Note: the PDK is modified. The flow below ran on ASAP7 with modified .lib files, in which the cells' delays, pin capacitances and power were randomly rescaled. The results are therefore not those of the original ASAP7. The other PDK files (.lef, .gds, wire RC) are unchanged.

**config.mk**
```make
export PLATFORM = asap7
export DESIGN_NAME = seq_bit_serializer
export DESIGN_NICKNAME = d
export VERILOG_FILES = /design/src/rtl/seq_pkg.sv /design/src/rtl/seq_shift_reg.sv /design/src/rtl/seq_bit_serializer.sv
export SDC_FILE = /design/constraint.sdc
export NUM_CORES = 1
export LEC_CHECK = 0
export BUFFER_PORTS_ARGS = -buffer_cell BUFx2_ASAP7_75t_R
export CAP_MARGIN = 5
export CORE_MARGIN = 1
export CORE_UTILIZATION = 45
export CORNER = TC
export DETAILED_ROUTE_END_ITERATION = 10
export PLACE_DENSITY = 0.69
export SYNTH_ARGS = -nofsm -noshare
export SYNTH_HDL_FRONTEND = slang
export SYNTH_SLANG_ARGS = --single-unit
export TC_NLDM_LIB_FILES = /design/modified/asap7sc7p5t_AO_RVT_TT_nldm_211120.lib /design/modified/asap7sc7p5t_INVBUF_RVT_TT_nldm_220122.lib /design/modified/asap7sc7p5t_OA_RVT_TT_nldm_211120.lib /design/modified/asap7sc7p5t_SIMPLE_RVT_TT_nldm_211120.lib /design/modified/asap7sc7p5t_SEQ_RVT_TT_nldm_220123.lib
```
**constraint.sdc**
```tcl
# times in ps, capacitances in fF
create_clock -name clk -period 194 [get_ports clk]
set_clock_uncertainty 5 [all_clocks]
set_input_delay 19.4 -clock clk [delete_from_list [all_inputs] [get_ports clk]]
set_output_delay 19.4 -clock clk [all_outputs]
set_load 0.5 [all_outputs]
```
**src/rtl/seq_pkg.sv**
```systemverilog
// Shared definitions for the sequence-detector slice.
//   ser_state_t : serializer FSM states (IDLE/SHIFT/PARITY)
//   det_state_t : downstream 1011 detector state constants
//   cnt_width() : bit-counter width for a WIDTH-bit word, ceil(log2(WIDTH+1))
package seq_pkg;

  typedef enum logic [1:0] {
    IDLE   = 2'd0,
    SHIFT  = 2'd1,
    PARITY = 2'd2
  } ser_state_t;

  typedef enum logic [2:0] {
    DET_S0    = 3'd0,
    DET_S1    = 3'd1,
    DET_S10   = 3'd2,
    DET_S101  = 3'd3,
    DET_S1011 = 3'd4
  } det_state_t;

  localparam det_state_t DET_RESET = DET_S0;

  // Wide enough to hold WIDTH itself, so the counter never wraps inside a word.
  function automatic int cnt_width(input int w);
    return $clog2(w + 1);
  endfunction

endpackage

```
**src/rtl/seq_shift_reg.sv**
```systemverilog
// Parallel-load shift register feeding the serial output.
//   clk, rst : clock, async active-high reset (clears the register)
//   clr      : synchronous clear (highest priority)
//   load     : load data
//   shift    : shift one position toward the head, inserting fill
//   fill     : bit shifted in at the tail
//   data     : parallel word
//   head     : bit currently at the output end (MSB or LSB per MSB_FIRST)
module seq_shift_reg #(
  parameter int WIDTH     = 8,
  parameter bit MSB_FIRST = 1'b1
) (
  input  logic             clk,
  input  logic             rst,
  input  logic             clr,
  input  logic             load,
  input  logic             shift,
  input  logic             fill,
  input  logic [WIDTH-1:0] data,
  output logic             head
);

  logic [WIDTH-1:0] q, q_sh;

  generate
    if (MSB_FIRST) begin : g_msb
      assign q_sh = {q[WIDTH-2:0], fill};
      assign head = q[WIDTH-1];
    end else begin : g_lsb
      assign q_sh = {fill, q[WIDTH-1:1]};
      assign head = q[0];
    end
  endgenerate

  always_ff @(posedge clk or posedge rst) begin
    if (rst)        q <= '0;
    else if (clr)   q <= '0;
    else if (load)  q <= data;
    else if (shift) q <= q_sh;
  end

endmodule

```
**src/rtl/seq_bit_serializer.sv**
```systemverilog
// Parallel-to-serial converter driving a sequence detector's j input.
//   clk, rst  : clock, async active-high reset
//   in_data   : word to serialize, sampled on acceptance (in_valid & in_ready)
//   in_valid  : in_data valid
//   in_ready  : word can be accepted this cycle (state/counter only)
//   j         : serial bit, 0 whenever idle
//   j_valid   : j carries a payload or parity bit
//   busy      : state != IDLE
// Build option: define SEQ_SER_PARITY_EN to append an even-parity bit per word.
module seq_bit_serializer
  import seq_pkg::*;
#(
  parameter int WIDTH     = 8,
  parameter bit MSB_FIRST = 1'b1
) (
  input  logic             clk,
  input  logic             rst,
  input  logic [WIDTH-1:0] in_data,
  input  logic             in_valid,
  output logic             in_ready,
  output logic             j,
  output logic             j_valid,
  output logic             busy
);

  localparam int CW = cnt_width(WIDTH);

  ser_state_t    state, state_nx;
  logic [CW-1:0] cnt, cnt_nx;
  logic          load, shift, clr, rdy, fill, last;

  assign last = (cnt == CW'(WIDTH - 1));

  // j comes straight off the shift register head. The register is cleared on
  // the way back to IDLE so j reads 0 between words.
  seq_shift_reg #(.WIDTH(WIDTH), .MSB_FIRST(MSB_FIRST)) u_sr (
    .clk   (clk),
    .rst   (rst),
    .clr   (clr),
    .load  (load),
    .shift (shift),
    .fill  (fill),
    .data  (in_data),
    .head  (j)
  );

`ifdef SEQ_SER_PARITY_EN
  // The first fill bit reaches the head after exactly WIDTH shifts, i.e. in
  // the PARITY cycle, so filling with the word's parity emits it for free.
  logic par_q;
  always_ff @(posedge clk or posedge rst) begin
    if (rst)       par_q <= 1'b0;
    else if (load) par_q <= ^in_data;
  end
  assign fill = par_q;
`else
  assign fill = 1'b0;
`endif

  always_comb begin
    state_nx = state;
    cnt_nx   = cnt;
    load     = 1'b0;
    shift    = 1'b0;
    clr      = 1'b0;
    rdy      = 1'b0;
    case (state)
      IDLE: begin
        rdy = 1'b1;
        if (in_valid) begin
          load     = 1'b1;
          cnt_nx   = '0;
          state_nx = SHIFT;
        end
      end
      SHIFT: begin
`ifdef SEQ_SER_PARITY_EN
        shift  = 1'b1;
        cnt_nx = cnt + CW'(1);
        if (last) state_nx = PARITY;
`else
        if (last) begin
          rdy = 1'b1;
          if (in_valid) begin
            load   = 1'b1;
            cnt_nx = '0;
          end else begin
            clr      = 1'b1;
            state_nx = IDLE;
          end
        end else begin
          shift  = 1'b1;
          cnt_nx = cnt + CW'(1);
        end
`endif
      end
`ifdef SEQ_SER_PARITY_EN
      PARITY: begin
        rdy = 1'b1;
        if (in_valid) begin
          load     = 1'b1;
          cnt_nx   = '0;
          state_nx = SHIFT;
        end else begin
          clr      = 1'b1;
          state_nx = IDLE;
        end
      end
`endif
      default: begin
        clr      = 1'b1;
        state_nx = IDLE;
      end
    endcase
  end

  always_ff @(posedge clk or posedge rst) begin
    if (rst) begin
      state   <= IDLE;
      cnt     <= '0;
      j_valid <= 1'b0;
    end else begin
      state   <= state_nx;
      cnt     <= cnt_nx;
      j_valid <= (state_nx != IDLE);
    end
  end

  // Reset gating keeps in_ready low while rst is asserted.
  assign in_ready = rdy & ~rst;
  assign busy     = (state != IDLE);

endmodule
```
**asap7_excerpts/config.mk**
```make
# From asap7/config.mk (excerpt)
# The design's config.mk overrides what is set with ?=.
export DONT_USE_CELLS          = *x1p*_ASAP7* *xp*_ASAP7*
export DONT_USE_CELLS          += SDF* ICG*
export MIN_ROUTING_LAYER       ?= M2
export MIN_CLK_ROUTING_LAYER   ?= M4
export MAX_ROUTING_LAYER       ?= M7
```
**asap7_excerpts/tech.lef**
```lef
# From asap7/lef/asap7_tech_1x_201209.lef (excerpt)
LAYER M1
  TYPE ROUTING ;
  DIRECTION VERTICAL ;
  PITCH 0.036 ;
  WIDTH 0.018 ;
END M1
LAYER M2
  TYPE ROUTING ;
  DIRECTION HORIZONTAL ;
  WIDTH 0.018 ;
  PITCH 0.045 0.036 ;
END M2
LAYER M3
  TYPE ROUTING ;
  DIRECTION VERTICAL ;
  PITCH 0.036 ;
  WIDTH 0.018 ;
END M3
LAYER M4
  TYPE ROUTING ;
  DIRECTION HORIZONTAL ;
  PITCH 0.048 ;
  WIDTH 0.024 ;
END M4
LAYER M5
  TYPE ROUTING ;
  DIRECTION VERTICAL ;
  PITCH 0.048 ;
  WIDTH 0.024 ;
END M5
LAYER M6
  TYPE ROUTING ;
  DIRECTION HORIZONTAL ;
  PITCH 0.064 ;
  WIDTH 0.032 ;
END M6
LAYER M7
  TYPE ROUTING ;
  DIRECTION VERTICAL ;
  PITCH 0.064 ;
  WIDTH 0.032 ;
  TYPE ROUTING ;
  DIRECTION VERTICAL ;
END M7
# From asap7/lef/asap7sc7p5t_28_R_1x_220121a.lef (excerpt)
SITE asap7sc7p5t
  CLASS CORE ;
  SIZE 0.054 BY 0.270 ;
END asap7sc7p5t
```
**asap7_excerpts/setRC.tcl**
```tcl
# From asap7/setRC.tcl (excerpt)
# Resistance in kohm and capacitance in fF, per um of wire. Final timing uses extracted values instead.
set_layer_rc -layer M2 -resistance 4.62311E-02 -capacitance 1.84542E-01
set_layer_rc -layer M3 -resistance 3.63251E-02 -capacitance 1.53955E-01
set_layer_rc -layer M4 -resistance 2.03083E-02 -capacitance 1.89434E-01
set_layer_rc -layer M5 -resistance 1.93005E-02 -capacitance 1.71593E-01
set_layer_rc -layer M6 -resistance 1.18619E-02 -capacitance 1.76146E-01
set_layer_rc -layer M7 -resistance 1.25311E-02 -capacitance 1.47030E-01
set_wire_rc -signal -resistance 3.23151E-02 -capacitance 1.73323E-01
set_wire_rc -clock -resistance 5.13971E-02 -capacitance 1.44549E-01
```
**asap7_excerpts/modified/cells.lib**
```liberty
/* Modified .lib (not the original ASAP7 values) */
/* Excerpt of the modified library that the flow read. Cells: for some kinds of gate, the type with
   the most instances after synthesis of run 1. Some cells of the worst setup path after layout of
   run 1 are included. Delay tables are given for some arcs of that path, cut to the rows and
   columns near its slews and loads. The other tables are samples, cut to their first index points.
   All files have the units and conditions of the first. Other cells, attributes and tables are
   omitted. */
/* /design/modified/asap7sc7p5t_AO_RVT_TT_nldm_211120.lib (modified) */
library (asap7sc7p5t_AO_RVT_TT_nldm_211120) {
  delay_model : table_lookup;
  capacitive_load_unit (1,ff);
  leakage_power_unit : "1pW";
  time_unit : "1ps";
  voltage_unit : "1V";
  nom_voltage : 0.7;
  lu_table_template (delay_template_7x7_x1) {
    variable_1 : input_net_transition;
    variable_2 : total_output_net_capacitance;
  }
  power_lut_template (power_template_7x7_x1) {
    variable_1 : input_transition_time;
    variable_2 : total_output_net_capacitance;
  }
  cell (AO221x1_ASAP7_75t_R) {
    area : 0.1458;
    leakage_power () {
      value : 127.677;
    }
    pin (Y) {
      direction : output;
      function : "(A1 * A2) + (B1 * B2) + (C)";
      timing () {
        related_pin : "A1";
        timing_sense : positive_unate;
        timing_type : combinational;
        cell_rise (delay_template_7x7_x1) {
          index_1 ("5, 10");
          index_2 ("0.72, 1.44, 2.88");
          values ( \
            "20.9072, 24.0144, 29.3418", \
            "22.0837, 25.1881, 30.515" \
          );
        }
      }
      internal_power () {
        related_pin : "C";
        when : "(!A1 * !A2 * !B1 * !B2)";
        rise_power (power_template_7x7_x1) {
          index_1 ("5, 10, 20");
          index_2 ("0.72, 1.44, 2.88");
          values ( \
            "0.0871415, 0.0906453, 0.0939347", \
            "0.0850478, 0.0884013, 0.0919222", \
            "0.0809753, 0.0833562, 0.0860452" \
          );
        }
      }
    }
    pin (A1) {
      direction : input;
      capacitance : 0.509663;
      rise_capacitance : 0.502115;
      fall_capacitance : 0.509663;
    }
    pin (A2) {
      direction : input;
      capacitance : 0.472614;
      rise_capacitance : 0.470223;
      fall_capacitance : 0.472614;
    }
    pin (B1) {
      direction : input;
      capacitance : 0.559263;
      rise_capacitance : 0.559057;
      fall_capacitance : 0.559263;
    }
    pin (B2) {
      direction : input;
      capacitance : 0.52375;
      rise_capacitance : 0.52375;
      fall_capacitance : 0.517757;
    }
    pin (C) {
      direction : input;
      capacitance : 0.520191;
      rise_capacitance : 0.513272;
      fall_capacitance : 0.520191;
    }
  }
}
/* /design/modified/asap7sc7p5t_INVBUF_RVT_TT_nldm_220122.lib (modified) */
library (asap7sc7p5t_INVBUF_RVT_TT_nldm_211120) {
  lu_table_template (delay_template_7x7_x1) {
    variable_1 : input_net_transition;
    variable_2 : total_output_net_capacitance;
  }
  cell (BUFx2_ASAP7_75t_R) {
    area : 0.0729;
    leakage_power () {
      value : 132.333;
    }
    pin (Y) {
      direction : output;
      function : "A";
      timing () {
        related_pin : "A";
        timing_sense : positive_unate;
        timing_type : combinational;
        cell_rise (delay_template_7x7_x1) {
          index_1 ("20, 40");
          index_2 ("1.44, 2.88, 5.76");
          values ( \
            "20.8752, 23.9841, 29.643", \
            "25.9714, 29.1776, 34.8955" \
          );
        }
      }
    }
    pin (A) {
      direction : input;
      capacitance : 0.395366;
      rise_capacitance : 0.395366;
      fall_capacitance : 0.39533;
    }
  }
  cell (BUFx3_ASAP7_75t_R) {
    area : 0.08748;
    pin (Y) {
      direction : output;
      function : "A";
      timing () {
        related_pin : "A";
        timing_sense : positive_unate;
        timing_type : combinational;
        cell_fall (delay_template_7x7_x1) {
          index_1 ("20, 40");
          index_2 ("5.76, 11.52");
          values ( \
            "26.2944, 32.4075", \
            "32.3528, 38.6484" \
          );
        }
      }
    }
    pin (A) {
      direction : input;
      capacitance : 0.465897;
      rise_capacitance : 0.465897;
      fall_capacitance : 0.465879;
    }
  }
  cell (INVx1_ASAP7_75t_R) {
    area : 0.04374;
    leakage_power () {
      value : 71.1107;
    }
    pin (Y) {
      direction : output;
      function : "!A";
    }
    pin (A) {
      direction : input;
      capacitance : 0.564134;
      rise_capacitance : 0.564134;
      fall_capacitance : 0.563879;
    }
  }
  cell (INVx2_ASAP7_75t_R) {
    area : 0.05832;
    pin (Y) {
      direction : output;
      function : "!A";
      timing () {
        related_pin : "A";
        timing_sense : negative_unate;
        timing_type : combinational;
        cell_rise (delay_template_7x7_x1) {
          index_1 ("10, 20, 40");
          index_2 ("1.44, 2.88, 5.76, 11.52");
          values ( \
            "8.03097, 10.8518, 16.4326, 27.5206", \
            "10.7386, 14.3746, 20.1571, 31.1495", \
            "14.4228, 19.481, 26.9769, 38.4122" \
          );
        }
      }
    }
    pin (A) {
      direction : input;
      capacitance : 1.08546;
      rise_capacitance : 1.08546;
      fall_capacitance : 1.08437;
    }
  }
}
/* /design/modified/asap7sc7p5t_OA_RVT_TT_nldm_211120.lib (modified) */
library (asap7sc7p5t_OA_RVT_TT_nldm_211120) {
  lu_table_template (delay_template_7x7_x1) {
    variable_1 : input_net_transition;
    variable_2 : total_output_net_capacitance;
  }
  power_lut_template (power_template_7x7_x1) {
    variable_1 : input_transition_time;
    variable_2 : total_output_net_capacitance;
  }
  cell (OA31x2_ASAP7_75t_R) {
    area : 0.2187;
    leakage_power () {
      value : 286.683;
    }
    pin (Y) {
      direction : output;
      function : "(A1 * B1) + (A2 * B1) + (A3 * B1)";
      timing () {
        related_pin : "A1";
        timing_sense : positive_unate;
        timing_type : combinational;
        cell_rise (delay_template_7x7_x1) {
          index_1 ("5, 10");
          index_2 ("1.44, 2.88, 5.76");
          values ( \
            "20.7858, 23.7966, 28.8548", \
            "21.8574, 24.8625, 29.931" \
          );
        }
      }
      internal_power () {
        related_pin : "B1";
        when : "(!A1 * !A2 * A3)";
        rise_power (power_template_7x7_x1) {
          index_1 ("5, 10");
          index_2 ("1.44, 2.88");
          values ( \
            "0.144418, 0.14981", \
            "0.142394, 0.147929" \
          );
        }
      }
    }
    pin (A1) {
      direction : input;
      capacitance : 0.969932;
      rise_capacitance : 0.952119;
      fall_capacitance : 0.969932;
    }
    pin (A2) {
      direction : input;
      capacitance : 0.974949;
      rise_capacitance : 0.958921;
      fall_capacitance : 0.974949;
    }
    pin (A3) {
      direction : input;
      capacitance : 1.17;
      rise_capacitance : 1.17;
      fall_capacitance : 1.16839;
    }
    pin (B1) {
      direction : input;
      capacitance : 0.55198;
      rise_capacitance : 0.55198;
      fall_capacitance : 0.543454;
    }
  }
}
/* /design/modified/asap7sc7p5t_SIMPLE_RVT_TT_nldm_211120.lib (modified) */
library (asap7sc7p5t_SIMPLE_RVT_TT_nldm_211120) {
  lu_table_template (delay_template_7x7_x1) {
    variable_1 : input_net_transition;
    variable_2 : total_output_net_capacitance;
  }
  cell (AND2x2_ASAP7_75t_R) {
    area : 0.08748;
    leakage_power () {
      value : 241.155;
    }
    pin (Y) {
      direction : output;
      function : "(A * B)";
      timing () {
        related_pin : "A";
        timing_sense : positive_unate;
        timing_type : combinational;
        cell_rise (delay_template_7x7_x1) {
          index_1 ("5, 10");
          index_2 ("1.44, 2.88");
          values ( \
            "16.2859, 19.289", \
            "17.3011, 20.2952" \
          );
        }
      }
    }
    pin (A) {
      direction : input;
      capacitance : 0.381828;
      rise_capacitance : 0.381828;
      fall_capacitance : 0.371381;
    }
    pin (B) {
      direction : input;
      capacitance : 0.415794;
      rise_capacitance : 0.41556;
      fall_capacitance : 0.415794;
    }
  }
  cell (NAND2x1_ASAP7_75t_R) {
    area : 0.08748;
    leakage_power () {
      value : 156.013;
    }
    pin (Y) {
      direction : output;
      function : "(!A) + (!B)";
      timing () {
        related_pin : "A";
        timing_sense : negative_unate;
        timing_type : combinational;
        cell_rise (delay_template_7x7_x1) {
          index_1 ("5, 10");
          index_2 ("0.72, 1.44, 2.88");
          values ( \
            "7.67905, 9.87256, 14.1509", \
            "8.94845, 11.214, 15.478" \
          );
        }
      }
    }
    pin (A) {
      direction : input;
      capacitance : 1.0892;
      rise_capacitance : 1.0892;
      fall_capacitance : 1.04937;
    }
    pin (B) {
      direction : input;
      capacitance : 1.08936;
      rise_capacitance : 1.08773;
      fall_capacitance : 1.08936;
    }
  }
  cell (NOR2x1_ASAP7_75t_R) {
    area : 0.08748;
    leakage_power () {
      value : 90.2691;
    }
    pin (Y) {
      direction : output;
      function : "(!A * !B)";
      timing () {
        related_pin : "A";
        timing_sense : negative_unate;
        timing_type : combinational;
        cell_rise (delay_template_7x7_x1) {
          index_1 ("5, 10, 20");
          index_2 ("0.72, 1.44, 2.88");
          values ( \
            "9.78094, 12.7377, 18.5626", \
            "11.3655, 14.3456, 20.2008", \
            "13.8814, 17.1975, 23.0841" \
          );
        }
      }
    }
    pin (A) {
      direction : input;
      capacitance : 0.730993;
      rise_capacitance : 0.703532;
      fall_capacitance : 0.730993;
    }
    pin (B) {
      direction : input;
      capacitance : 0.742541;
      rise_capacitance : 0.742541;
      fall_capacitance : 0.740738;
    }
  }
  cell (OR2x2_ASAP7_75t_R) {
    area : 0.08748;
    leakage_power () {
      value : 148.684;
    }
    pin (Y) {
      direction : output;
      function : "(A) + (B)";
      timing () {
        related_pin : "A";
        timing_sense : positive_unate;
        timing_type : combinational;
        cell_rise (delay_template_7x7_x1) {
          index_1 ("5, 10, 20");
          index_2 ("1.44, 2.88");
          values ( \
            "14.5783, 17.2365", \
            "15.9683, 18.6391", \
            "18.6216, 21.2579" \
          );
        }
      }
    }
    pin (A) {
      direction : input;
      capacitance : 0.369903;
      rise_capacitance : 0.361684;
      fall_capacitance : 0.369903;
    }
    pin (B) {
      direction : input;
      capacitance : 0.380158;
      rise_capacitance : 0.380158;
      fall_capacitance : 0.379278;
    }
  }
  cell (TIEHIx1_ASAP7_75t_R) {
    area : 0.04374;
    leakage_power () {
      value : 1.26264;
    }
    pin (H) {
      direction : output;
      function : "1";
    }
  }
  cell (XOR2x2_ASAP7_75t_R) {
    area : 0.16038;
    leakage_power () {
      value : 229.723;
    }
    pin (Y) {
      direction : output;
      function : "(A * !B) + (!A * B)";
      timing () {
        related_pin : "A";
        timing_sense : positive_unate;
        timing_type : combinational;
        when : "!B";
        cell_rise (delay_template_7x7_x1) {
          index_1 ("5, 10");
          index_2 ("1.44, 2.88");
          values ( \
            "16.5741, 19.385", \
            "17.442, 20.251" \
          );
        }
      }
    }
    pin (A) {
      direction : input;
      capacitance : 0.819545;
      rise_capacitance : 0.746841;
      fall_capacitance : 0.819545;
    }
    pin (B) {
      direction : input;
      capacitance : 0.865108;
      rise_capacitance : 0.865108;
      fall_capacitance : 0.85826;
    }
  }
}
/* /design/modified/asap7sc7p5t_SEQ_RVT_TT_nldm_220123.lib (modified) */
library (asap7sc7p5t_SEQ_RVT_TT_nldm_220123) {
  lu_table_template (delay_template_7x7) {
    variable_1 : input_net_transition;
    variable_2 : total_output_net_capacitance;
  }
  power_lut_template (passive_power_template_7x1) {
    variable_1 : input_transition_time;
  }
  cell (DFFASRHQNx1_ASAP7_75t_R) {
    area : 0.37908;
    leakage_power () {
      value : 262.585;
    }
    pin (QN) {
      direction : output;
      function : "IQN";
      timing () {
        related_pin : "CLK";
        timing_sense : non_unate;
        timing_type : rising_edge;
        cell_fall (delay_template_7x7) {
          index_1 ("20, 40");
          index_2 ("1.44, 2.88");
          values ( \
            "47.4127, 54.2297", \
            "51.6614, 58.4804" \
          );
        }
      }
    }
    pin (CLK) {
      direction : input;
      capacitance : 0.41198;
      rise_capacitance : 0.41198;
      fall_capacitance : 0.410375;
      internal_power () {
        when : "(!D * !RESETN * !SETN * !QN)";
        rise_power (passive_power_template_7x1) {
          index_1 ("5, 10");
          values ( \
            "0.245653, 0.242979" \
          );
        }
      }
    }
    pin (D) {
      direction : input;
      capacitance : 0.499894;
      rise_capacitance : 0.499894;
      fall_capacitance : 0.497292;
    }
    pin (RESETN) {
      direction : input;
      capacitance : 0.658413;
      rise_capacitance : 0.658413;
      fall_capacitance : 0.656218;
    }
    pin (SETN) {
      direction : input;
      capacitance : 0.960711;
      rise_capacitance : 0.958744;
      fall_capacitance : 0.960711;
    }
    ff (IQN,IQNN) {
      clear : "!SETN";
      clocked_on : "CLK";
      next_state : "!D";
      preset : "!RESETN";
    }
  }
}
```
# results with the modified .lib
## Cells and area after synthesis of run 1, for the excerpt's cell types

Instances and area:

| library cell | number | area (µm²) |
|---|---|---|
| DFFASRHQNx1 | 13 | 4.928 |
| INVx1 | 11 | 0.481 |
| NOR2x1 | 10 | 0.875 |
| AND2x2 | 9 | 0.787 |
| OA31x2 | 7 | 1.531 |
| AO221x1 | 7 | 1.021 |
| BUFx2 | 3 | 0.219 |
| BUFx3 | 2 | 0.175 |
| NAND2x1 | 2 | 0.175 |
| INVx2 | 2 | 0.117 |
| XOR2x2 | 1 | 0.160 |
| OR2x2 | 1 | 0.087 |
| TIEHIx1 | 1 | 0.044 |
| types not in the excerpt (8) | 11 | 1.618 |
| total | 80 | 12.218 |

## Cell delays on the worst setup path of the routed design of run 1

Loads are pin plus wire capacitance. Wire resistance can move a delay away from a plain table lookup.

- Path kind: register -> output
- Clock arrival at the launching flip-flop: 37.1 ps

Arcs:

| library cell | arc | edges | input wire delay (ps) | input slew (ps) | fanout | load capacitance (fF) | cell delay (ps) |
|---|---|---|---|---|---|---|---|
| DFFASRHQNx1 | CLK to QN | rise to fall | 0.0 | 22.2 | 2 | 1.74 | 49.2 |
| BUFx3 | A to Y | fall to fall | 0.1 | 22.7 | 11 | 9.00 | 30.0 |
| INVx2 | A to Y | fall to rise | 1.0 | 24.9 | 6 | 3.60 | 17.1 |
| BUFx2 | A to Y | rise to rise | 0.3 | 21.1 | 1 | 0.60 | 19.3 |

- Arrival: 154.2 ps
- Required time: 169.6 ps
- Slack: 15.4 ps

# results with the modified .lib
==> summary.md, run 1 <==
| Metric | Value |
|---|---|
| Post-DP HPWL | `around 150 um` |
| M4 wire length | `~18 um` |
| M3 routed WL | `102 um` |
| Global-route wire length before repair | `roughly 350 um` |
| Net switching power | `about 0.14 mW` |
| Simple-gate share of the synthesized area | `about 16%` |
| Synth Area per Inst | `about 0.15 um2` |
| Vias post-DR | `roughly 800` |
| Switching portion of total power | `approximately 37%` |
| Sequential-to-total area share from yosys stat | `a little over 40%` |
| Worst setup EP type | `output pin` |
| Pwr/cell area | `between 20000 and 30000 mW/mm2` |
| RSZ-0062 raised after global routing | `false` |
| Initial core utilization | `a little under half` |
| Yosys top cell by area | `DFFASRHQNx1` |
| M4 Resource Use GR | `about 2.2%` |
| Clock Power Share | `roughly 14%` |
| Leakage power | `~11 nW` |
| Rows | `19` |
| Worst EP arrival | `154 ps` |
| Die width | `7.210 um` |
| Tot Pwr | `0.3840 mW` |
| Max-cap violation count | `0` |
| F_max | `between 5000 and 6000 MHz` |
| Share of layout cells above drive strength 1 | `44.55%` |
| Clock Path Buffers | `2` |
| Register area | `4.928 um2` |
| Routed wire length | `205 um` |
| Multi-input gate area | `between 5 and 6 um2` |
| XOR/XNOR Fraction of Synth Area | `under 10%` |
| Final Worst Setup Slack | `15.36 ps` |
| Final setup viols | `0` |
| Avg Vias per Cell | `5.399` |
| Fin Setup TNS | `0 ps` |
| Pre-CTS WS | `31.90 ps` |
| Req. time, crit path | `170 ps` |
| Kind of critical path | `reg2out` |
| Cell area after synthesis | `approximately 12 um2` |
| Final-layout fill cell count | `about 140` |
| Die Area | `between 50 and 60 um2` |
| #FFs+latches synth | `13` |
| Clock Tree Root | `BUFx2` |
| Post-Synthesis Cells | `80` |
| Worst-case vdd ir drop | `just over 0.009 V` |
| Worst-path fanout max | `11` |
| Slew Limit Fails | `0` |
| Post-synthesis compound-gate area fraction | `31.03%` |
| Max H-tree Level | `1` |
| Worst slew pin tran | `47.21 ps` |
| M3 Usage GRT | `between 10% and 20%` |
| Period utilisation layout | `between 90 and 100%` |
| Layout Area Growth over Synthesis | `22.91%` |
| I/O pin cnt | `15` |
| Hold WS | `1.480 ps` |
| CTS tree | `built` |
| Count of different cell masters after synthesis | `21` |
| M2 Use GR | `11.70%` |
| GRT Residual Overflow | `0` |
| Worst R2R Setup Slack | `around 29 ps` |
| Adder-Cell Fraction of Synth Area | `0%` |
| Slew margin rel. | `~85%` |
| Post-route ant nets | `0` |
| Comb pwr share | `a little under three fifths` |
| Internal power | `between 0.2 and 0.25 mW` |
| Critical path launch point type | `flop` |
| Status | `complete, no violations` |
| Diodes inserted | `0` |
| Largest net degree at the start of global routing | `14` |
| Main combinational cell family by area after synthesis | `compound AO/OA/AOI/OAI gates` |
| DRC Markers | `0` |
| Yosys Warn Count | `1` |
| Avg WL per Cell | `about 1.4 um` |
| Global Route Usage Sum | `~5.5%` |
| GR peak layer | `M2` |
| Clk slew on worst S/H paths | `22 ps` |
| Post-layout min period | `between 150 and 200 ps` |
| Drt first pass iters | `3` |
| Wl on M2 | `about 76 um` |
| I/O Buffers | `14` |
| Worst skew pair latency | `approximately 37 ps` |
| Clock buffer count from CTS | `3` |
| Initial drt markers | `40` |
| Vias in the first global route | `820` |
| Placeable Area | `roughly 27 um2` |
| Final-stage net count | `approximately 120` |
| Die height | `between 7 and 8 um` |
| Most area-consuming cells after synthesis | `DFFASRHQNx1 (40%), OA31x2 (13%), AO221x1 (8.4%)` |
| Share of the synthesized area in the top cell type | `40.33%` |
| Final Hold Viols | `0` |
| Post-CTS Resized | `0` |
| Worst min-delay path class | `in2async` |
| GP Congestion | `0.4800` |
| Clock sink count | `13` |
| Sequential share of power | `around 31%` |
-- power by group through the flow --
stage / logic (mW) / registers (mW) / clock network [mW]
5_1_grt: 0.223 / 0.121 / 0.0562
3_5_place_dp: 0.190 / 0.126 / 0
6_report: 0.212 / 0.120 / 0.0529
2_1_floorplan: 0.187 / 0.124 / 0
3_3_place_gp: 0.187 / 0.125 / 0
4_1_cts: 0.213 / 0.120 / 0.0532
-- kinds of logic after synthesis --
group	after synthesis
AND/OR/NAND/NOR	22
XOR/XNOR	1
other	1
flip-flops	13
AO/OA/AOI/OAI	23
buffers and inverters	20
-- path summary, 6_finish.rpt --
check,start,cells past startpoint,to
setup / recovery,state[0]$_DFF_PP0_,3,j_valid
hold / removal,rst,3,u_sr.q[7]$_DFFE_PP0P_
setup reg to reg,cnt[0]$_DFF_PP0_,4,cnt[2]$_DFF_PP0_
hold reg to reg,u_sr.q[7]$_DFFE_PP0P_,2,u_sr.q[7]$_DFFE_PP0P_
max in group asynchronous,rst,3,u_sr.q[0]$_DFFE_PP0P_
min in group clk,in_data[7],3,u_sr.q[7]$_DFFE_PP0P_
-- layout make-up --
class / instances / share of cell area, %
Clock buffer: 4 / 2.136
Inverter: 13 / 3.981
Multi-Input combinational cell: 46 / 39.13
Sequential cell: 13 / 32.82
Tap cell: 38 / 7.379
Tie cell: 13 / 3.786
Timing Repair Buffer: 21 / 10.78
-- layer usage --
| metal | vias up | part of all wire, % |
|---|---|---|
| M7 | - | 0 |
| M6 | 0 | 0 |
| M5 | 0 | 3.9 |
| M4 | 11 | 8.8 |
| M3 | 30 | 50 |
| M2 | 440 | 37 |
| M1 | 318 | - |
-- synthesized netlist by cell type --
cell type	instances
AO221x1	7
AO32x1	3
XOR2x2	1
AO22x1	1
OA31x2	7
BUFx12f	1
NOR2x1	10
AO211x2	1
OA21x2	2
BUFx3	2
BUFx4f	1
BUFx2	3
TIEHIx1	1
OR2x2	1
AO31x2	1
AO21x1	1
AND2x2	9
INVx1	11
NAND2x1	2
INVx2	2
DFFASRHQNx1	13
-- critical path: stages (launching register included) --
cell and delay (ps):
DFFASRHQNx1 49, BUFx3 30, INVx2 17, BUFx2 19
-- what timing repair did --
| action | 4_1_cts | 5_1_grt |
|---|---|---|
| endpoints found under the hold margin | 1 | 0 |
| setup buffers | 3 | 0 |
| endpoints found under the setup margin | 1 | 0 |
| hold buffers | 1 | 0 |
-- per-stage QoR --
stage               instances  instance area (um2)  utilization, %
floorplan                  92                12.74               -
global route              148                15.02           56.47
global placement          140                14.36           54.00
detailed placement        140                14.36           54.00
CTS                       148                15.02           56.47
finish                    148                15.02           56.47
-- sequential cells by signal (all words and copies together) (netlist names) --
register and cells:
u_sr.q 8, state 1, cnt 4
-- cells in the final DEF, fill, tap and decap left out, types with 2 or more instances in the layout --
cell,n
DFFASRHQNx1,13
BUFx2,18
NOR2x1,10
NAND2x1,2
INVx1,11
AND2x2,9
AO32x1,3
AO221x1,7
BUFx3,6
INVx2,2
TIEHIx1,13
OA21x2,2
OA31x2,7
Power figures use the tool's default switching activity.
==> inputs of run 2 (changes only) <==
==> constraint.sdc (replaced) <==
# times in ps, capacitances in fF
create_clock -name clk -period 190 [get_ports clk]
set_clock_uncertainty 5 [all_clocks]
set_input_delay 19 -clock clk [delete_from_list [all_inputs] [get_ports clk]]
set_output_delay 19 -clock clk [all_outputs]
set_load 0.5 [all_outputs]
# results with the modified .lib
==> run 2 against run 1 <==
Count of clock-buffer cells in the layout unchanged. Final cell count unchanged. Sequential cell count unchanged. Sequential share of layout area unchanged. Highest routed layer unchanged. Routed wire length increased by 2.4%. Critical path type unchanged. Register-to-register slack got worse by 5 ps. Hold slack got worse by 0.66 ps. Via count increased by 0.38%. Combinational power about the same.
==> summary.md, run 2 (synthesis gave the netlist of run 1 again) <==
| Metric | Value |
|---|---|
| CTS tree | `built` |
| Post-CTS Resized | `0 (unchanged)` |
| Slew margin rel. | `84.49% (-0.75 points)` |
| Largest net degree at the start of global routing | `14 (unchanged)` |
| Final-stage net count | `122 (unchanged)` |
| Max reg flops | `8 (unchanged)` |
| Depth of the most critical reg-to-reg path | `4 (unchanged)` |
| Vias in the first global route | `807 (-1.6%)` |
| Die width | `7.210 um (unchanged)` |
| Worst path top cell family by delay | `flip-flops` |
| Worst setup EP type | `output pin` |
| Cell at the slowest stage of the critical path | `DFFASRHQNx1` |
| RSZ-0062 raised after global routing | `false` |
| Worst Setup SP | `state[0]$_DFF_PP0_` |
| Comb pwr share | `54.5% (-0.6 points)` |
| Largest regs | `u_sr.q x8, cnt x4, state x1` |
| Crit path to | `in_ready` |
| Avg WL per Cell | `1.419 um (+2.4%)` |
| Kind of critical path | `reg2out` |
| Pwr/cell area | `26220 mW/mm2 (+2.5%)` |
| Worst-path fanout max | `5 (-6)` |
| Clock Power Share | `13.9% (about the same)` |
| Clk slew on worst S/H paths | `22 ps (about the same)` |
| Worst EP arrival | `153 ps (about the same)` |
| Initial core utilization | `45.94% (unchanged)` |
| Initial drt markers | `13 (-68%)` |
| Multi-input gate area | `5.876 um2 (unchanged)` |
| Most frequent cells in the layout | `BUFx2 (18), DFFASRHQNx1 (13), TIEHIx1 (13)` |
| Worst skew pair latency | `37 ps (about the same)` |
| Leakage power | `10.66 nW (unchanged)` |
| Drt first pass iters | `2 (-1)` |
| Hold WS | `0.8163 ps (-0.6637 ps)` |
| Req. time, crit path | `166 ps (-4 ps)` |
| Status | `complete, no violations` |
| Tot Pwr | `0.3937 mW (+2.5%)` |
| Worst-case vdd ir drop | `0.008464 V (-6.6%)` |
| Critical Path Max Stage Delay | `58 ps (+9 ps)` |
| Slew Limit Fails | `0 (unchanged)` |
| Register area | `4.928 um2 (unchanged)` |
| Fin Setup TNS | `0 ps (unchanged)` |
| Worst R2R Setup Slack | `23 ps (-5 ps)` |
| Sequential share of power | `31.6% (+0.5 points)` |
| Clock Path Buffers | `2 (unchanged)` |
| Switching portion of total power | `37.71% (+0.27 points)` |
| Critical path launch point type | `flop` |
| I/O pin cnt | `15 (unchanged)` |
| Wl on M2 | `84 um (+11%)` |
| Die Area | `51.98 um2 (unchanged)` |
| Final Util | `56.47% (unchanged)` |
| Clock Tree Root | `BUFx2` |
| F_max | `roughly 5600 MHz` |
| Max-cap violation count | `0 (unchanged)` |
| Internal power | `0.2452 mW (+2.1%)` |
| Share of layout cells above drive strength 1 | `44.55% (unchanged)` |
| Post-layout min period | `around 180 ps` |
| Top reg by flops | `u_sr.q` |
| Commonest non-fill, non-tap cell in the layout | `BUFx2` |
| Rows | `19 (unchanged)` |
| Vias post-DR | `802 (+0.38%)` |
| Diodes inserted | `0 (unchanged)` |
| Clock buffer count from CTS | `3 (unchanged)` |
| Buf/Inv on CP | `1 (-2)` |
| R2r endpoint | `cnt[2]$_DFF_PP0_` |
| Worst slew pin tran | `49.63 ps (+2.414 ps)` |
| Layout Area Growth over Synthesis | `22.91% (unchanged)` |
| GRT Residual Overflow | `0 (unchanged)` |
| Die height | `7.210 um (unchanged)` |
| Avg Vias per Cell | `5.419 (+0.38%)` |
| Post-DP HPWL | `147.7 um (-1.1%)` |
| Max H-tree Level | `1 (unchanged)` |
| Routed wire length | `210 um (+2.4%)` |
| Period utilisation layout | `between 90% and 100%` |
| M4 wire length | `13 um (-28%)` |
| Clock sink count | `13 (unchanged)` |
| Worst min-delay path class | `in2async` |
| Post-route ant nets | `0 (unchanged)` |
| I/O Buffers | `14 (unchanged)` |
| Non-filler cells, final | `148 (unchanged)` |
| Final Hold Viols | `0 (unchanged)` |
| Critical path depth | `3 (unchanged)` |
| Global-route wire length before repair | `346 um (-1.7%)` |
| Placeable Area | `26.59 um2 (unchanged)` |
| Final-layout fill cell count | `152 (+12%)` |
| DRC Markers | `0 (unchanged)` |
| M3 routed WL | `102 um (unchanged)` |
| GP Congestion | `0.4820 (+0.42%)` |
| RR Startpoint | `cnt[0]$_DFF_PP0_` |
| Final setup viols | `0 (unchanged)` |
| Net switching power | `0.1485 mW (+3.3%)` |
| Cells after DPL | `140 (unchanged)` |
| Global Route Usage Sum | `5.378% (-0.083 points)` |
| CP cell instances | `AO31x2 -> AND2x2 -> BUFx2` |
[run 2: cell counts in the layout (fill, tap and decap cells not counted)]
No cell type changed its count.
[run 2: power by group through the flow]
stage	sequential, mW	combinational [mW]	clock (mW)
global placement	0.130	0.189	0
finish	0.124	0.215	0.0546
detailed placement	0.131	0.192	0
floorplan	0.126	0.191	0
global route	0.126	0.226	0.0571
CTS	0.124	0.216	0.0551
[run 2: through the flow]
stage,instance area (um2),setup WS (ps)
finish,15.02,12.86
global route,15.02,7.281
CTS,15.02,12.83
detailed placement,14.36,28.53
global placement,14.36,31.03
floorplan,12.74,40.16
[run 2: worst min path at each step]
stage | to | depth (start not counted)
5_1_grt | u_sr.q[5]$_DFFE_PP0P_ | 3
3_3_place_gp | u_sr.q[0]$_DFFE_PP0P_ | 2
2_1_floorplan | u_sr.q[0]$_DFFE_PP0P_ | 1
6_report | u_sr.q[7]$_DFFE_PP0P_ | 3
3_5_place_dp | u_sr.q[0]$_DFFE_PP0P_ | 2
4_1_cts | u_sr.q[5]$_DFFE_PP0P_ | 3
[run 2: layout make-up]
type	instances	share of cell area, %
timing repair buffer	21	10.78
inverter	13	3.981
sequential	13	32.82
multi-input combinational	46	39.13
tap	38	7.379
tie	13	3.786
clock buffer	4	2.136
[run 2: worst register-to-register path, stage delays in order, from the launching register on]
cell and delay, ps:
DFFASRHQNx1 47, BUFx3 21, OR2x2 32, AO211x2 30
AO32x1 18
[run 2: what timing repair did]
item / 4_1_cts / 5_1_grt
endpoints found under the hold margin: 1 / 0
setup endpoints to repair: 1 / 0
setup buffers: 3 / 0
hold buffers: 1 / 0
[run 2: routing by layer]
layer,part of all wire (%),GRT usage (%)
M7,0,0
M6,0,0
M5,4.3,2.179
M3,49,11.00
M4,6.2,1.803
M2,40,11.35
==> inputs of run 3 (changes only) <==
--- a/config.mk
+++ b/config.mk
@@ -11,7 +11,7 @@
 export CORE_UTILIZATION = 45
 export CORNER = TC
 export DETAILED_ROUTE_END_ITERATION = 10
-export PLACE_DENSITY = 0.69
+export PLACE_DENSITY = 0.65
 export SYNTH_ARGS = -nofsm -noshare
 export SYNTH_HDL_FRONTEND = slang
 export SYNTH_SLANG_ARGS = --single-unit
# results with the modified .lib
==> run 3 against run 2 <==
Hold slack better by 9.0 ps. Global-route usage up 0.29 points. Via count is 2.4% higher. Sequential power about the same. First-iteration DRC count is 85% higher. Cell area grew 1.1%. Clock power is 2% lower. Sequential cell count did not move. Maximum frequency down 1.6%. Critical path type unchanged. Critical endpoint unchanged. Highest routed layer unchanged.
==> summary.md, run 3 (synthesis gave the netlist of run 1 again) <==
| Metric | Value |
|---|---|
| Post-DP HPWL | `148 um (+0.20%)` |
| GP Congestion | `0.4754 (-1.4%)` |
| Diodes inserted | `0 (unchanged)` |
| Die width | `7.210 um (unchanged)` |
| Source of the worst hold timing path | `in_data[7]` |
| RSZ-0062 raised after global routing | `false` |
| Clock sink count | `13 (unchanged)` |
| Worst path top cell family by delay | `flip-flops` |
| Status | `complete, no violations` |
| Most frequent cells in the layout | `BUFx2 (19), DFFASRHQNx1 (13), TIEHIx1 (13)` |
| Clock Tree Root | `BUFx2` |
| DRC Markers | `0 (unchanged)` |
| Tot Pwr | `0.3972 mW (+0.89%)` |
| Slew Limit Fails | `0 (unchanged)` |
| Largest net degree at the start of global routing | `14 (unchanged)` |
| Top reg by flops | `u_sr.q` |
| Vias in the first global route | `847 (+5.0%)` |
| Post-layout min period | `180.0 ps (+2.891 ps)` |
| Worst-path fanout max | `3 (-2)` |
| Depth of the most critical reg-to-reg path | `4 (unchanged)` |
| Worst EP arrival | `156 ps (+3 ps)` |
| Drt first pass iters | `2 (unchanged)` |
| Avg WL per Cell | `1.400 um (-1.3%)` |
| Leakage power | `10.88 nW (+2.0%)` |
| Initial core utilization | `45.94% (unchanged)` |
| R2r endpoint | `cnt[2]$_DFF_PP0_` |
| Largest regs | `u_sr.q x8, cnt x4, state x1` |
| Kind of critical path | `reg2out` |
| Share of layout cells above drive strength 1 | `45.54% (+0.99 points)` |
| Final Hold Viols | `0 (unchanged)` |
| Worst slew pin tran | `48.31 ps (-1.319 ps)` |
| Fin Setup TNS | `0 ps (unchanged)` |
| Rows | `19 (unchanged)` |
| Worst min-delay path class | `in2reg` |
| Routed wire length | `210 um (unchanged)` |
| Hold depth | `3` |
| Vias post-DR | `821 (+2.4%)` |
| Critical Path Max Stage Delay | `46 ps (-12 ps)` |
| GRT Residual Overflow | `0 (unchanged)` |
| RR Startpoint | `cnt[0]$_DFF_PP0_` |
| F_max | `5555 MHz (-1.6%)` |
| Clock Path Buffers | `2 (unchanged)` |
| Worst-case vdd ir drop | `0.009714 V (+15%)` |
| Final Util | `57.07% (+0.60 points)` |
| Final-stage net count | `124 (+1.6%)` |
| Global Route Usage Sum | `5.666% (+0.29 points)` |
| Req. time, crit path | `166 ps (about the same)` |
| Slew margin rel. | `84.90% (+0.41 points)` |
| Commonest non-fill, non-tap cell in the layout | `BUFx2` |
| I/O pin cnt | `15 (unchanged)` |
| Worst setup EP type | `output pin` |
| Post-CTS Resized | `0 (unchanged)` |
| CP cell instances | `INVx1 -> AO31x2 -> AND2x2 -> BUFx2` |
| Critical path launch point type | `flop` |
| Clk slew on worst S/H paths | `22 ps (about the same)` |
| Buf/Inv on CP | `2 (+1)` |
| Die Area | `51.98 um2 (unchanged)` |
| Global-route wire length before repair | `364 um (+5.2%)` |
| Hold endpoint | `u_sr.q[7]$_DFFE_PP0P_` |
| Final setup viols | `0 (unchanged)` |
| Layout Area Growth over Synthesis | `24.22%` |
| Placeable Area | `26.59 um2 (unchanged)` |
| Period utilisation layout | `94.75% (+1.5 points)` |
| Pwr/cell area | `26170 mW/mm2 (-0.18%)` |
| Avg Vias per Cell | `5.473 (+1.0%)` |
| Max H-tree Level | `1 (unchanged)` |
| Die height | `7.210 um (unchanged)` |
| Post-route ant nets | `0 (unchanged)` |
| Clock buffer count from CTS | `3 (unchanged)` |
| Worst skew pair latency | `37 ps (about the same)` |
| Cell at the slowest stage of the critical path | `DFFASRHQNx1` |
| Worst R2R Setup Slack | `27 ps (+4 ps)` |
| CTS tree | `built` |
| Max reg flops | `8 (unchanged)` |
| I/O Buffers | `14 (unchanged)` |
| Initial drt markers | `24 (+11)` |
| Max-cap violation count | `0 (unchanged)` |
run 3: cell count changes in the layout (fill, tap and decap cells not counted):
cell / delta
BUFx3: +1
BUFx2: +1
run 3: how the worst max path moves through the flow:
stage,start,end,depth (start not counted)
2_1_floorplan,cnt[0]$_DFF_PP0_,in_ready,4
3_3_place_gp,cnt[0]$_DFF_PP0_,in_ready,4
3_5_place_dp,cnt[0]$_DFF_PP0_,in_ready,4
4_1_cts,cnt[2]$_DFF_PP0_,in_ready,4
5_1_grt,cnt[2]$_DFF_PP0_,in_ready,4
6_report,cnt[2]$_DFF_PP0_,in_ready,4
run 3: area by class of cell:
type	count	area, um2
well taps	38	1.108
multi-input cells	46	5.876
fillers	147	11.42
tie cells	13	0.5686
flip-flops and latches	13	4.928
repair buffers	23	1.779
inverters	13	0.5978
clock buffers	4	0.3208
run 3: through the flow:
| stage | area [um2] | worst slack (ps) | cells | hold WS (ps) |
|---|---|---|---|---|
| 6_report | 15.18 | 9.968 | 150 | 9.846 |
| 5_1_grt | 15.18 | 2.604 | 150 | 7.944 |
| 4_1_cts | 15.18 | 8.415 | 150 | 9.566 |
| 3_5_place_dp | 14.45 | 28.40 | 141 | 39.13 |
| 3_3_place_gp | 14.45 | 30.79 | 141 | 38.79 |
| 2_1_floorplan | 12.74 | 40.16 | 92 | 23.04 |
run 3: power breakdown:
part	total [mW]	leakage, nW	switching [mW]	internal, mW
Clock	0.0537	0.314	0.0237	0.0300
Sequential	0.123	1.94	0.0172	0.105
Combinational	0.221	8.62	0.108	0.113
Total	0.397	10.9	0.149	0.249
run 3: layer usage:
layer  vias to the layer above  wire [um]  global-route usage, %
M5                           0          8                  2.012
M6                           0          0                      0
M4                          14         19                  1.885
M7                           -          0                      0
M2                         444         79                  12.20
M1                         322          -                      -
M3                          41        101                  11.63
run 3: tightest hold or removal path: cells and delay by family:
family	cells	cell delay, ps
AO/OA/AOI/OAI	1	18
buffers and inverters	1	14
AND/OR/NAND/NOR	1	14
run 3: timing repair:
| action | in CTS | in global routing |
|---|---|---|
| endpoints found under the setup margin | 1 | 0 |
| hold buffers | 2 | 0 |
| setup buffers | 3 | 0 |
| hold endpoints to repair | 3 | 0 |
